File: src/rtl/vliw_reg_file_pkg.sv
// Shared constants and types for the VLIW integer register file.
// Package name: vliw_pkg.
package vliw_pkg;

   localparam int XLEN       = 32;
   localparam int NUM_REGS   = 32;
   localparam int REG_ADDR_W = 5;
   localparam int NUM_LANES  = 2;

   typedef logic [REG_ADDR_W-1:0] reg_addr_t;
   typedef logic [XLEN-1:0]       word_t;

endpackage : vliw_pkg

File: src/rtl/vliw_reg_file_if.sv
// Read / writeback / bypass bus between the IXU lanes and the register file.
// master = IXU side, slave = register file side.
interface vliw_reg_file_if
   import vliw_pkg::*;
   #(parameter int NUM_LANES = vliw_pkg::NUM_LANES)
   ();

   logic [NUM_LANES*REG_ADDR_W-1:0] rs1_addr;
   logic [NUM_LANES*REG_ADDR_W-1:0] rs2_addr;
   logic [NUM_LANES*XLEN-1:0]       rs1_data;
   logic [NUM_LANES*XLEN-1:0]       rs2_data;
   logic [NUM_LANES*REG_ADDR_W-1:0] wr_rd;
   logic [NUM_LANES*XLEN-1:0]       wr_data;
   logic [NUM_LANES-1:0]            wr_en;
   logic [NUM_LANES-1:0]            is_rs1_fwd;
   logic [NUM_LANES-1:0]            is_rs2_fwd;
   logic [NUM_LANES*XLEN-1:0]       rs1_fwd_data;
   logic [NUM_LANES*XLEN-1:0]       rs2_fwd_data;
   logic                            conflict_err;
   logic                            conflict_clr;

   modport master (
      output rs1_addr, rs2_addr, wr_rd, wr_data, wr_en, conflict_clr,
      input  rs1_data, rs2_data, is_rs1_fwd, is_rs2_fwd,
             rs1_fwd_data, rs2_fwd_data, conflict_err
   );

   modport slave (
      input  rs1_addr, rs2_addr, wr_rd, wr_data, wr_en, conflict_clr,
      output rs1_data, rs2_data, is_rs1_fwd, is_rs2_fwd,
             rs1_fwd_data, rs2_fwd_data, conflict_err
   );

endinterface : vliw_reg_file_if

File: src/rtl/vliw_reg_file_wr_arb.sv
// Writeback arbiter for one register address: reports whether any lane
// writes it, the data of the highest-numbered writing lane, and whether
// more than one lane hit. Address 0 never hits.
module reg_file_wr_arb
   import vliw_pkg::*;
   #(parameter int NUM_LANES = vliw_pkg::NUM_LANES)
   (
   input  reg_addr_t                       addr,
   input  logic [NUM_LANES-1:0]            wr_en,
   input  logic [NUM_LANES*REG_ADDR_W-1:0] wr_rd,
   input  logic [NUM_LANES*XLEN-1:0]       wr_data,
   output logic                            hit,
   output word_t                           data,
   output logic                            multi
   );

   // Scan lanes low to high so the last (highest) matching lane owns data.
   always_comb begin
      hit   = 1'b0;
      data  = {XLEN{1'b0}};
      multi = 1'b0;
      for (int i = 0; i < NUM_LANES; i++) begin
         if (wr_en[i] && (wr_rd[i*REG_ADDR_W +: REG_ADDR_W] == addr) &&
             (addr != {REG_ADDR_W{1'b0}})) begin
            multi = multi | hit;
            hit   = 1'b1;
            data  = wr_data[i*XLEN +: XLEN];
         end else begin
            multi = multi;
         end
      end
   end

endmodule : reg_file_wr_arb

File: src/rtl/vliw_reg_file.sv
// Shared 32 x XLEN integer register file for the IXU lanes: combinational
// reads, highest-lane-wins writeback, sticky write-conflict flag.
// Optional same-cycle bypass outputs are built when REG_FILE_BYPASS_EN
// is defined; otherwise they are tied to zero.
module vliw_reg_file
   import vliw_pkg::*;
   #(parameter int NUM_LANES = vliw_pkg::NUM_LANES)
   (
   input  logic                  clk,
   input  logic                  rst,
   vliw_reg_file_if.slave        bus
   );

   word_t                     regs_r [NUM_REGS];
   logic                      conflict_err_r;
   logic  [NUM_REGS-1:1]      row_hit_s;
   logic  [NUM_REGS-1:1]      row_multi_s;
   word_t                     row_data_s [1:NUM_REGS-1];
   logic  [NUM_LANES*XLEN-1:0] rs1_data_s;
   logic  [NUM_LANES*XLEN-1:0] rs2_data_s;

   // One arbiter per writable row resolves that row's writeback.
   for (genvar r = 1; r < NUM_REGS; r++) begin : g_row
      reg_file_wr_arb #(.NUM_LANES(NUM_LANES)) u_row_arb (
         .addr    (reg_addr_t'(r)),
         .wr_en   (bus.wr_en),
         .wr_rd   (bus.wr_rd),
         .wr_data (bus.wr_data),
         .hit     (row_hit_s[r]),
         .data    (row_data_s[r]),
         .multi   (row_multi_s[r])
      );
   end

   // Array update and sticky conflict flag; a new conflict beats a clear.
   always_ff @(posedge clk) begin
      if (rst) begin
         for (int r = 0; r < NUM_REGS; r++) begin
            regs_r[r] <= {XLEN{1'b0}};
         end
         conflict_err_r <= 1'b0;
      end else begin
         regs_r[0] <= {XLEN{1'b0}};
         for (int r = 1; r < NUM_REGS; r++) begin
            if (row_hit_s[r]) begin
               regs_r[r] <= row_data_s[r];
            end else begin
               regs_r[r] <= regs_r[r];
            end
         end
         if (|row_multi_s) begin
            conflict_err_r <= 1'b1;
         end else if (bus.conflict_clr) begin
            conflict_err_r <= 1'b0;
         end else begin
            conflict_err_r <= conflict_err_r;
         end
      end
   end

   // Combinational reads straight from the array; x0 forced to zero.
   always_comb begin
      rs1_data_s = {(NUM_LANES*XLEN){1'b0}};
      rs2_data_s = {(NUM_LANES*XLEN){1'b0}};
      for (int l = 0; l < NUM_LANES; l++) begin
         if (bus.rs1_addr[l*REG_ADDR_W +: REG_ADDR_W] == {REG_ADDR_W{1'b0}}) begin
            rs1_data_s[l*XLEN +: XLEN] = {XLEN{1'b0}};
         end else begin
            rs1_data_s[l*XLEN +: XLEN] = regs_r[bus.rs1_addr[l*REG_ADDR_W +: REG_ADDR_W]];
         end
         if (bus.rs2_addr[l*REG_ADDR_W +: REG_ADDR_W] == {REG_ADDR_W{1'b0}}) begin
            rs2_data_s[l*XLEN +: XLEN] = {XLEN{1'b0}};
         end else begin
            rs2_data_s[l*XLEN +: XLEN] = regs_r[bus.rs2_addr[l*REG_ADDR_W +: REG_ADDR_W]];
         end
      end
   end

   assign bus.rs1_data     = rs1_data_s;
   assign bus.rs2_data     = rs2_data_s;
   assign bus.conflict_err = conflict_err_r;

`ifdef REG_FILE_BYPASS_EN
   logic [2*NUM_LANES-1:0] bypass_multi_unused;

   // Per read port, the winning same-cycle writer feeds the bypass.
   for (genvar l = 0; l < NUM_LANES; l++) begin : g_byp
      reg_file_wr_arb #(.NUM_LANES(NUM_LANES)) u_rs1_arb (
         .addr    (bus.rs1_addr[l*REG_ADDR_W +: REG_ADDR_W]),
         .wr_en   (bus.wr_en),
         .wr_rd   (bus.wr_rd),
         .wr_data (bus.wr_data),
         .hit     (bus.is_rs1_fwd[l]),
         .data    (bus.rs1_fwd_data[l*XLEN +: XLEN]),
         .multi   (bypass_multi_unused[2*l])
      );
      reg_file_wr_arb #(.NUM_LANES(NUM_LANES)) u_rs2_arb (
         .addr    (bus.rs2_addr[l*REG_ADDR_W +: REG_ADDR_W]),
         .wr_en   (bus.wr_en),
         .wr_rd   (bus.wr_rd),
         .wr_data (bus.wr_data),
         .hit     (bus.is_rs2_fwd[l]),
         .data    (bus.rs2_fwd_data[l*XLEN +: XLEN]),
         .multi   (bypass_multi_unused[2*l+1])
      );
   end
`else
   assign bus.is_rs1_fwd   = {NUM_LANES{1'b0}};
   assign bus.is_rs2_fwd   = {NUM_LANES{1'b0}};
   assign bus.rs1_fwd_data = {(NUM_LANES*XLEN){1'b0}};
   assign bus.rs2_fwd_data = {(NUM_LANES*XLEN){1'b0}};
`endif

endmodule : vliw_reg_file

File: src/flat_wrapper.sv
// flat-port wrapper written by rule: the top's interface ports become plain ports
module vliw_reg_file_flat import vliw_pkg::*;
#(parameter int NUM_LANES = vliw_pkg::NUM_LANES)
  (clk, rst, bus_rs1_addr, bus_rs2_addr, bus_wr_rd, bus_wr_data, bus_wr_en, bus_conflict_clr, bus_rs1_data, bus_rs2_data, bus_is_rs1_fwd, bus_is_rs2_fwd, bus_rs1_fwd_data, bus_rs2_fwd_data, bus_conflict_err);
  vliw_reg_file_if #(.NUM_LANES(NUM_LANES)) bus_i ();
  input  logic clk;
  input  logic rst;
  input wire logic [$bits(bus_i.rs1_addr)-1:0] bus_rs1_addr;
  input wire logic [$bits(bus_i.rs2_addr)-1:0] bus_rs2_addr;
  input wire logic [$bits(bus_i.wr_rd)-1:0] bus_wr_rd;
  input wire logic [$bits(bus_i.wr_data)-1:0] bus_wr_data;
  input wire logic [$bits(bus_i.wr_en)-1:0] bus_wr_en;
  input wire logic [$bits(bus_i.conflict_clr)-1:0] bus_conflict_clr;
  output wire logic [$bits(bus_i.rs1_data)-1:0] bus_rs1_data;
  output wire logic [$bits(bus_i.rs2_data)-1:0] bus_rs2_data;
  output wire logic [$bits(bus_i.is_rs1_fwd)-1:0] bus_is_rs1_fwd;
  output wire logic [$bits(bus_i.is_rs2_fwd)-1:0] bus_is_rs2_fwd;
  output wire logic [$bits(bus_i.rs1_fwd_data)-1:0] bus_rs1_fwd_data;
  output wire logic [$bits(bus_i.rs2_fwd_data)-1:0] bus_rs2_fwd_data;
  output wire logic [$bits(bus_i.conflict_err)-1:0] bus_conflict_err;
  assign bus_i.rs1_addr = bus_rs1_addr;
  assign bus_i.rs2_addr = bus_rs2_addr;
  assign bus_i.wr_rd = bus_wr_rd;
  assign bus_i.wr_data = bus_wr_data;
  assign bus_i.wr_en = bus_wr_en;
  assign bus_i.conflict_clr = bus_conflict_clr;
  assign bus_rs1_data = bus_i.rs1_data;
  assign bus_rs2_data = bus_i.rs2_data;
  assign bus_is_rs1_fwd = bus_i.is_rs1_fwd;
  assign bus_is_rs2_fwd = bus_i.is_rs2_fwd;
  assign bus_rs1_fwd_data = bus_i.rs1_fwd_data;
  assign bus_rs2_fwd_data = bus_i.rs2_fwd_data;
  assign bus_conflict_err = bus_i.conflict_err;
  vliw_reg_file #(.NUM_LANES(NUM_LANES)) u_core (.clk(clk), .rst(rst), .bus(bus_i));
endmodule
File: config.mk
export PLATFORM = asap7
export DESIGN_NAME = vliw_reg_file_flat
export DESIGN_NICKNAME = d
export VERILOG_FILES = /design/src/rtl/vliw_reg_file_pkg.sv /design/src/rtl/vliw_reg_file_if.sv /design/src/rtl/vliw_reg_file_wr_arb.sv /design/src/rtl/vliw_reg_file.sv /design/src/flat_wrapper.sv
export SDC_FILE = /design/constraint.sdc
export NUM_CORES = 2
export LEC_CHECK = 0
export ABC_AREA = 0
export BUFFER_PORTS_ARGS = -buffer_cell BUFx2_ASAP7_75t_R
export CAP_MARGIN = 20
export CORE_MARGIN = 3
export CORE_UTILIZATION = 51
export CORNER = TC
export DETAILED_ROUTE_END_ITERATION = 16
export PLACE_DENSITY = 0.77
export SKIP_CTS_REPAIR_TIMING = 1
export SLEW_MARGIN = 5
export SYNTH_ARGS = -nofsm -noshare
export SYNTH_HDL_FRONTEND = slang
export SYNTH_SLANG_ARGS = --single-unit
File: constraint.sdc
# times in ps, capacitances in fF
create_clock -name clk -period 392 [get_ports clk]
set_input_delay 19.6 -clock clk [delete_from_list [all_inputs] [get_ports clk]]
set_output_delay 19.6 -clock clk [all_outputs]
set_load 1 [all_outputs]
==> results by group <==
Power
  • Max rail drop VDD: 0.005319 V
  • Switching pwr: 2.712 mW
  • Proportion of total power due to net switching: 31.28%
  • Internal: 5.957 mW
  • Part of the total power dissipated in combinational logic: around 29%
  • Clock group share of total power: 33.9%
  • Total power density per cell area: 6029 nW/um2
  • Part of the total power dissipated in sequential elements: about 37%
  • Static power due to leakage: 1371 nW

Timing
  • Period minus WS final: 426.9 ps
  • Number of endpoints with negative hold slack in the final report: 0
  • Minimum hold slack: between 3 and 4 ps
  • Tightest Pin Transition: 340.1 ps
  • Achievable frequency: 2.342 GHz
  • Setup repair after global routing missed its margin: yes
  • Skew final: 0 ps
  • Number of setup violations in the final report: 85
  • Final Slew Violations: 32
  • Period Utilization, post-route: 108.9%
  • Worst slew slack as a fraction of its limit: -6.294%
  • Total negative setup slack: -586.2 ps
  • Fin worst setup slack: -34.94 ps

Detailed routing
  • Wire length per cell after detailed routing: 4.105 um
  • Number of detailed-routing iterations run before antenna repair: 5
  • Number of routed nets with antenna violations: 0
  • Number of remaining DRC errors: 0
  • Via count: 134600
  • Drt via density: slightly above 10
  • DRC marker count from the first detailed-route iteration: 5496
  • DRT Wirelength: 53690 um

Floorplanning
  • Core ar.: roughly 2800 um2
  • Die Ht: 58.99 um
  • Standard-cell row count: 195
  • Effective utilization at floorplan: 51.40%
  • Floorplan die area: 3480 um2
  • Number of top-level pins: 360
  • Die X-Extent: 58.99 um

Placed design
  • IO Port Bufs: 227
  • DP Cell Count: 12930
  • Pre-CTS setup slack: 22.62 ps
  • Gp weighted congestion: roughly 0.68
  • DPL Wire Length: ~35000 um

Global route
  • Via count of the first global-routing pass: between 100k and 150k
  • Global-route wire length before repair: 72730 um
  • Largest net degree at the start of global routing: approximately 140
  • Aggregate global routing overflow: 0
  • GRT Overall Usage: 17.24%

Clock network
  • Bufs on Longest Clock Path: 3
  • Clock transition at the register clock pins on the worst setup and hold paths after CTS: 17 ps
  • Num Clock Sinks: 993
  • # H-tree levels: 2
  • CTS tree: done
  • Insertion delay of the later-clocked pin in the worst-skew pair: 103 ps
  • Root Driver: BUFx16f_ASAP7_75t_R
  • Inserted Clock Buffers: 56

Logic synthesis
  • Commonest register cell after synthesis: DFFHQNx1_ASAP7_75t_R
  • Number of different library cells in the post-synthesis netlist: 34
  • Sequential share of the synthesized area: 20.22%
  • Ys Warns: 1
  • Post-synthesis cell count: 13310
  • Largest area contributor in the netlist: DFFHQNx1_ASAP7_75t_R
  • Proportion of netlist area held by the largest area contributor: 20.22%
  • Share of async-settable or async-resettable flops after synthesis: 0%
  • Most frequent cells after synthesis: AO21x1_ASAP7_75t_R (2560), OA211x2_ASAP7_75t_R (2048), NAND2x1_ASAP7_75t_R (1888)
  • Flops & latches, synth: 993
  • Top post-synthesis cells by area: DFFHQNx1_ASAP7_75t_R (20%), OA211x2_ASAP7_75t_R (17%), AO21x1_ASAP7_75t_R (16%)
  • Mean instance size in the synthesized netlist: 0.1076 um2
  • Leading cell type by number of instances after synthesis: AO21x1_ASAP7_75t_R
  • Synthesized cell area: ~1400 um2

Layout
  • Final core utilization: approximately half
  • Final standard cell count with taps included and fillers excluded: 13080
  • Layout-stage area growth over the synthesis result: 0.4237%
  • Number of antenna diodes: 0
  • Fraction of final layout cells sized beyond drive strength 1: between 30% and 40%
  • Number of fill cells: 14500
  • Layout Nets: ~13000

Min path
  • Hold crit path type: in2reg
  • Depth of the worst hold-timing path: 5

Outcome
  • Violated checks: slew limit, setup timing
  • Run status: finished with violations

Critical path
  • Number of cells on the worst reg-to-reg path: 4
  • CP Launch Type: input pin
  • CP required: 372 ps
  • Category of the worst setup path capture point: output port
  • CP Max Fanout: 65
  • Critical path class: in2out
  • Arrival time of data at the critical path endpoint: 407 ps

Flow run
  • # Max-Cap Violations: 0
==> critical path, stage by stage <==
cell and delay, ps:
BUFx8_ASAP7_75t_R 26, BUFx12f_ASAP7_75t_R 29, INVx5_ASAP7_75t_R 13, BUFx10_ASAP7_75t_R 29, OA21x2_ASAP7_75t_R 62, AO221x1_ASAP7_75t_R 29
OA211x2_ASAP7_75t_R 37, AO21x2_ASAP7_75t_R 35, BUFx3_ASAP7_75t_R 24
==> worst paths after layout <==
path | startpoint | endpoint | slack, ps
max | bus_rs2_addr[1] | bus_rs2_data[22] | -35
min reg2reg | u_core.regs_r[18][15]$_SDFFCE_PP0P_ | u_core.regs_r[18][15]$_SDFFCE_PP0P_ | 75
max reg2reg | u_core.bus.conflict_err$_SDFFE_PP0P_ | u_core.bus.conflict_err$_SDFFE_PP0P_ | 197
min | rst | u_core.regs_r[21][20]$_SDFFCE_PP0P_ | 3
==> placed cells by master, fill, tap and decap left out, drive strengths merged <==
cell type	instances
CKINVDC	3
OR3	2
NAND2	1889
OAI22	129
OA211	2048
NAND3	1
INV	662
NOR2	613
DFFHQN	993
AO221	416
OR2	1
TIELO	132
OR4	1
AO33	6
AND5	6
AO21	2560
AO32	6
AND2	1052
AOI211	160
AND4	19
AND3	333
OA31	1
BUF	929
OA21	512
AOI21	13
AOI22	1
OR5	2
==> metal layers <==
metal	routed length [um]	GRT usage [%]
M2	13250	35.05
M7	99	0.3284
M3	23800	32.81
M4	12850	10.02
M6	270	0.1350
M5	3425	6.486
==> per-stage QoR <==
| step | power, mW | cell area (um2) |
|---|---|---|
| after floorplan | 5.301 | 1438 |
| after global placement | 5.696 | 1398 |
| after detailed placement | 5.710 | 1398 |
| after CTS | 8.504 | 1430 |
| after global routing | 8.744 | 1438 |
| final | 8.670 | 1438 |
==> state kept, by name, summed over array words and instances, names as in the netlist <==
signal	flops
u_core.regs_r	992
u_core.bus.conflict_err	1
==> cell type report <==
type,instances,area (um2),area share [%]
Multi-Input combinational cell,9771,971.1,67.52
Timing Repair Buffer,850,92.20,6.411
Clock buffer,79,29.19,2.030
Clock inverter,24,2.945,0.2048
Sequential cell,993,290.9,20.23
Tap cell,587,17.12,1.190
Tie cell,132,5.774,0.4015
Inverter,641,28.96,2.013
==> power groups by stage <==
stage	sequential [mW]	clock (mW)	combinational (mW)
after floorplan	3.27	0	2.03
after global placement	3.31	0	2.38
after detailed placement	3.31	0	2.40
after CTS	3.21	2.89	2.40
after global routing	3.21	2.98	2.56
final	3.21	2.94	2.52
==> logic make-up after synthesis <==
| logic type | after synthesis | share of synthesized area (%) |
|---|---|---|
| buf+inv | 2542 | 12.04 |
| simple gates | 3919 | 24.03 |
| compound gates | 5852 | 43.71 |
| other cells | 1 | 0.003054 |
| flops | 993 | 20.22 |
(Power assumes the default switching activity.)
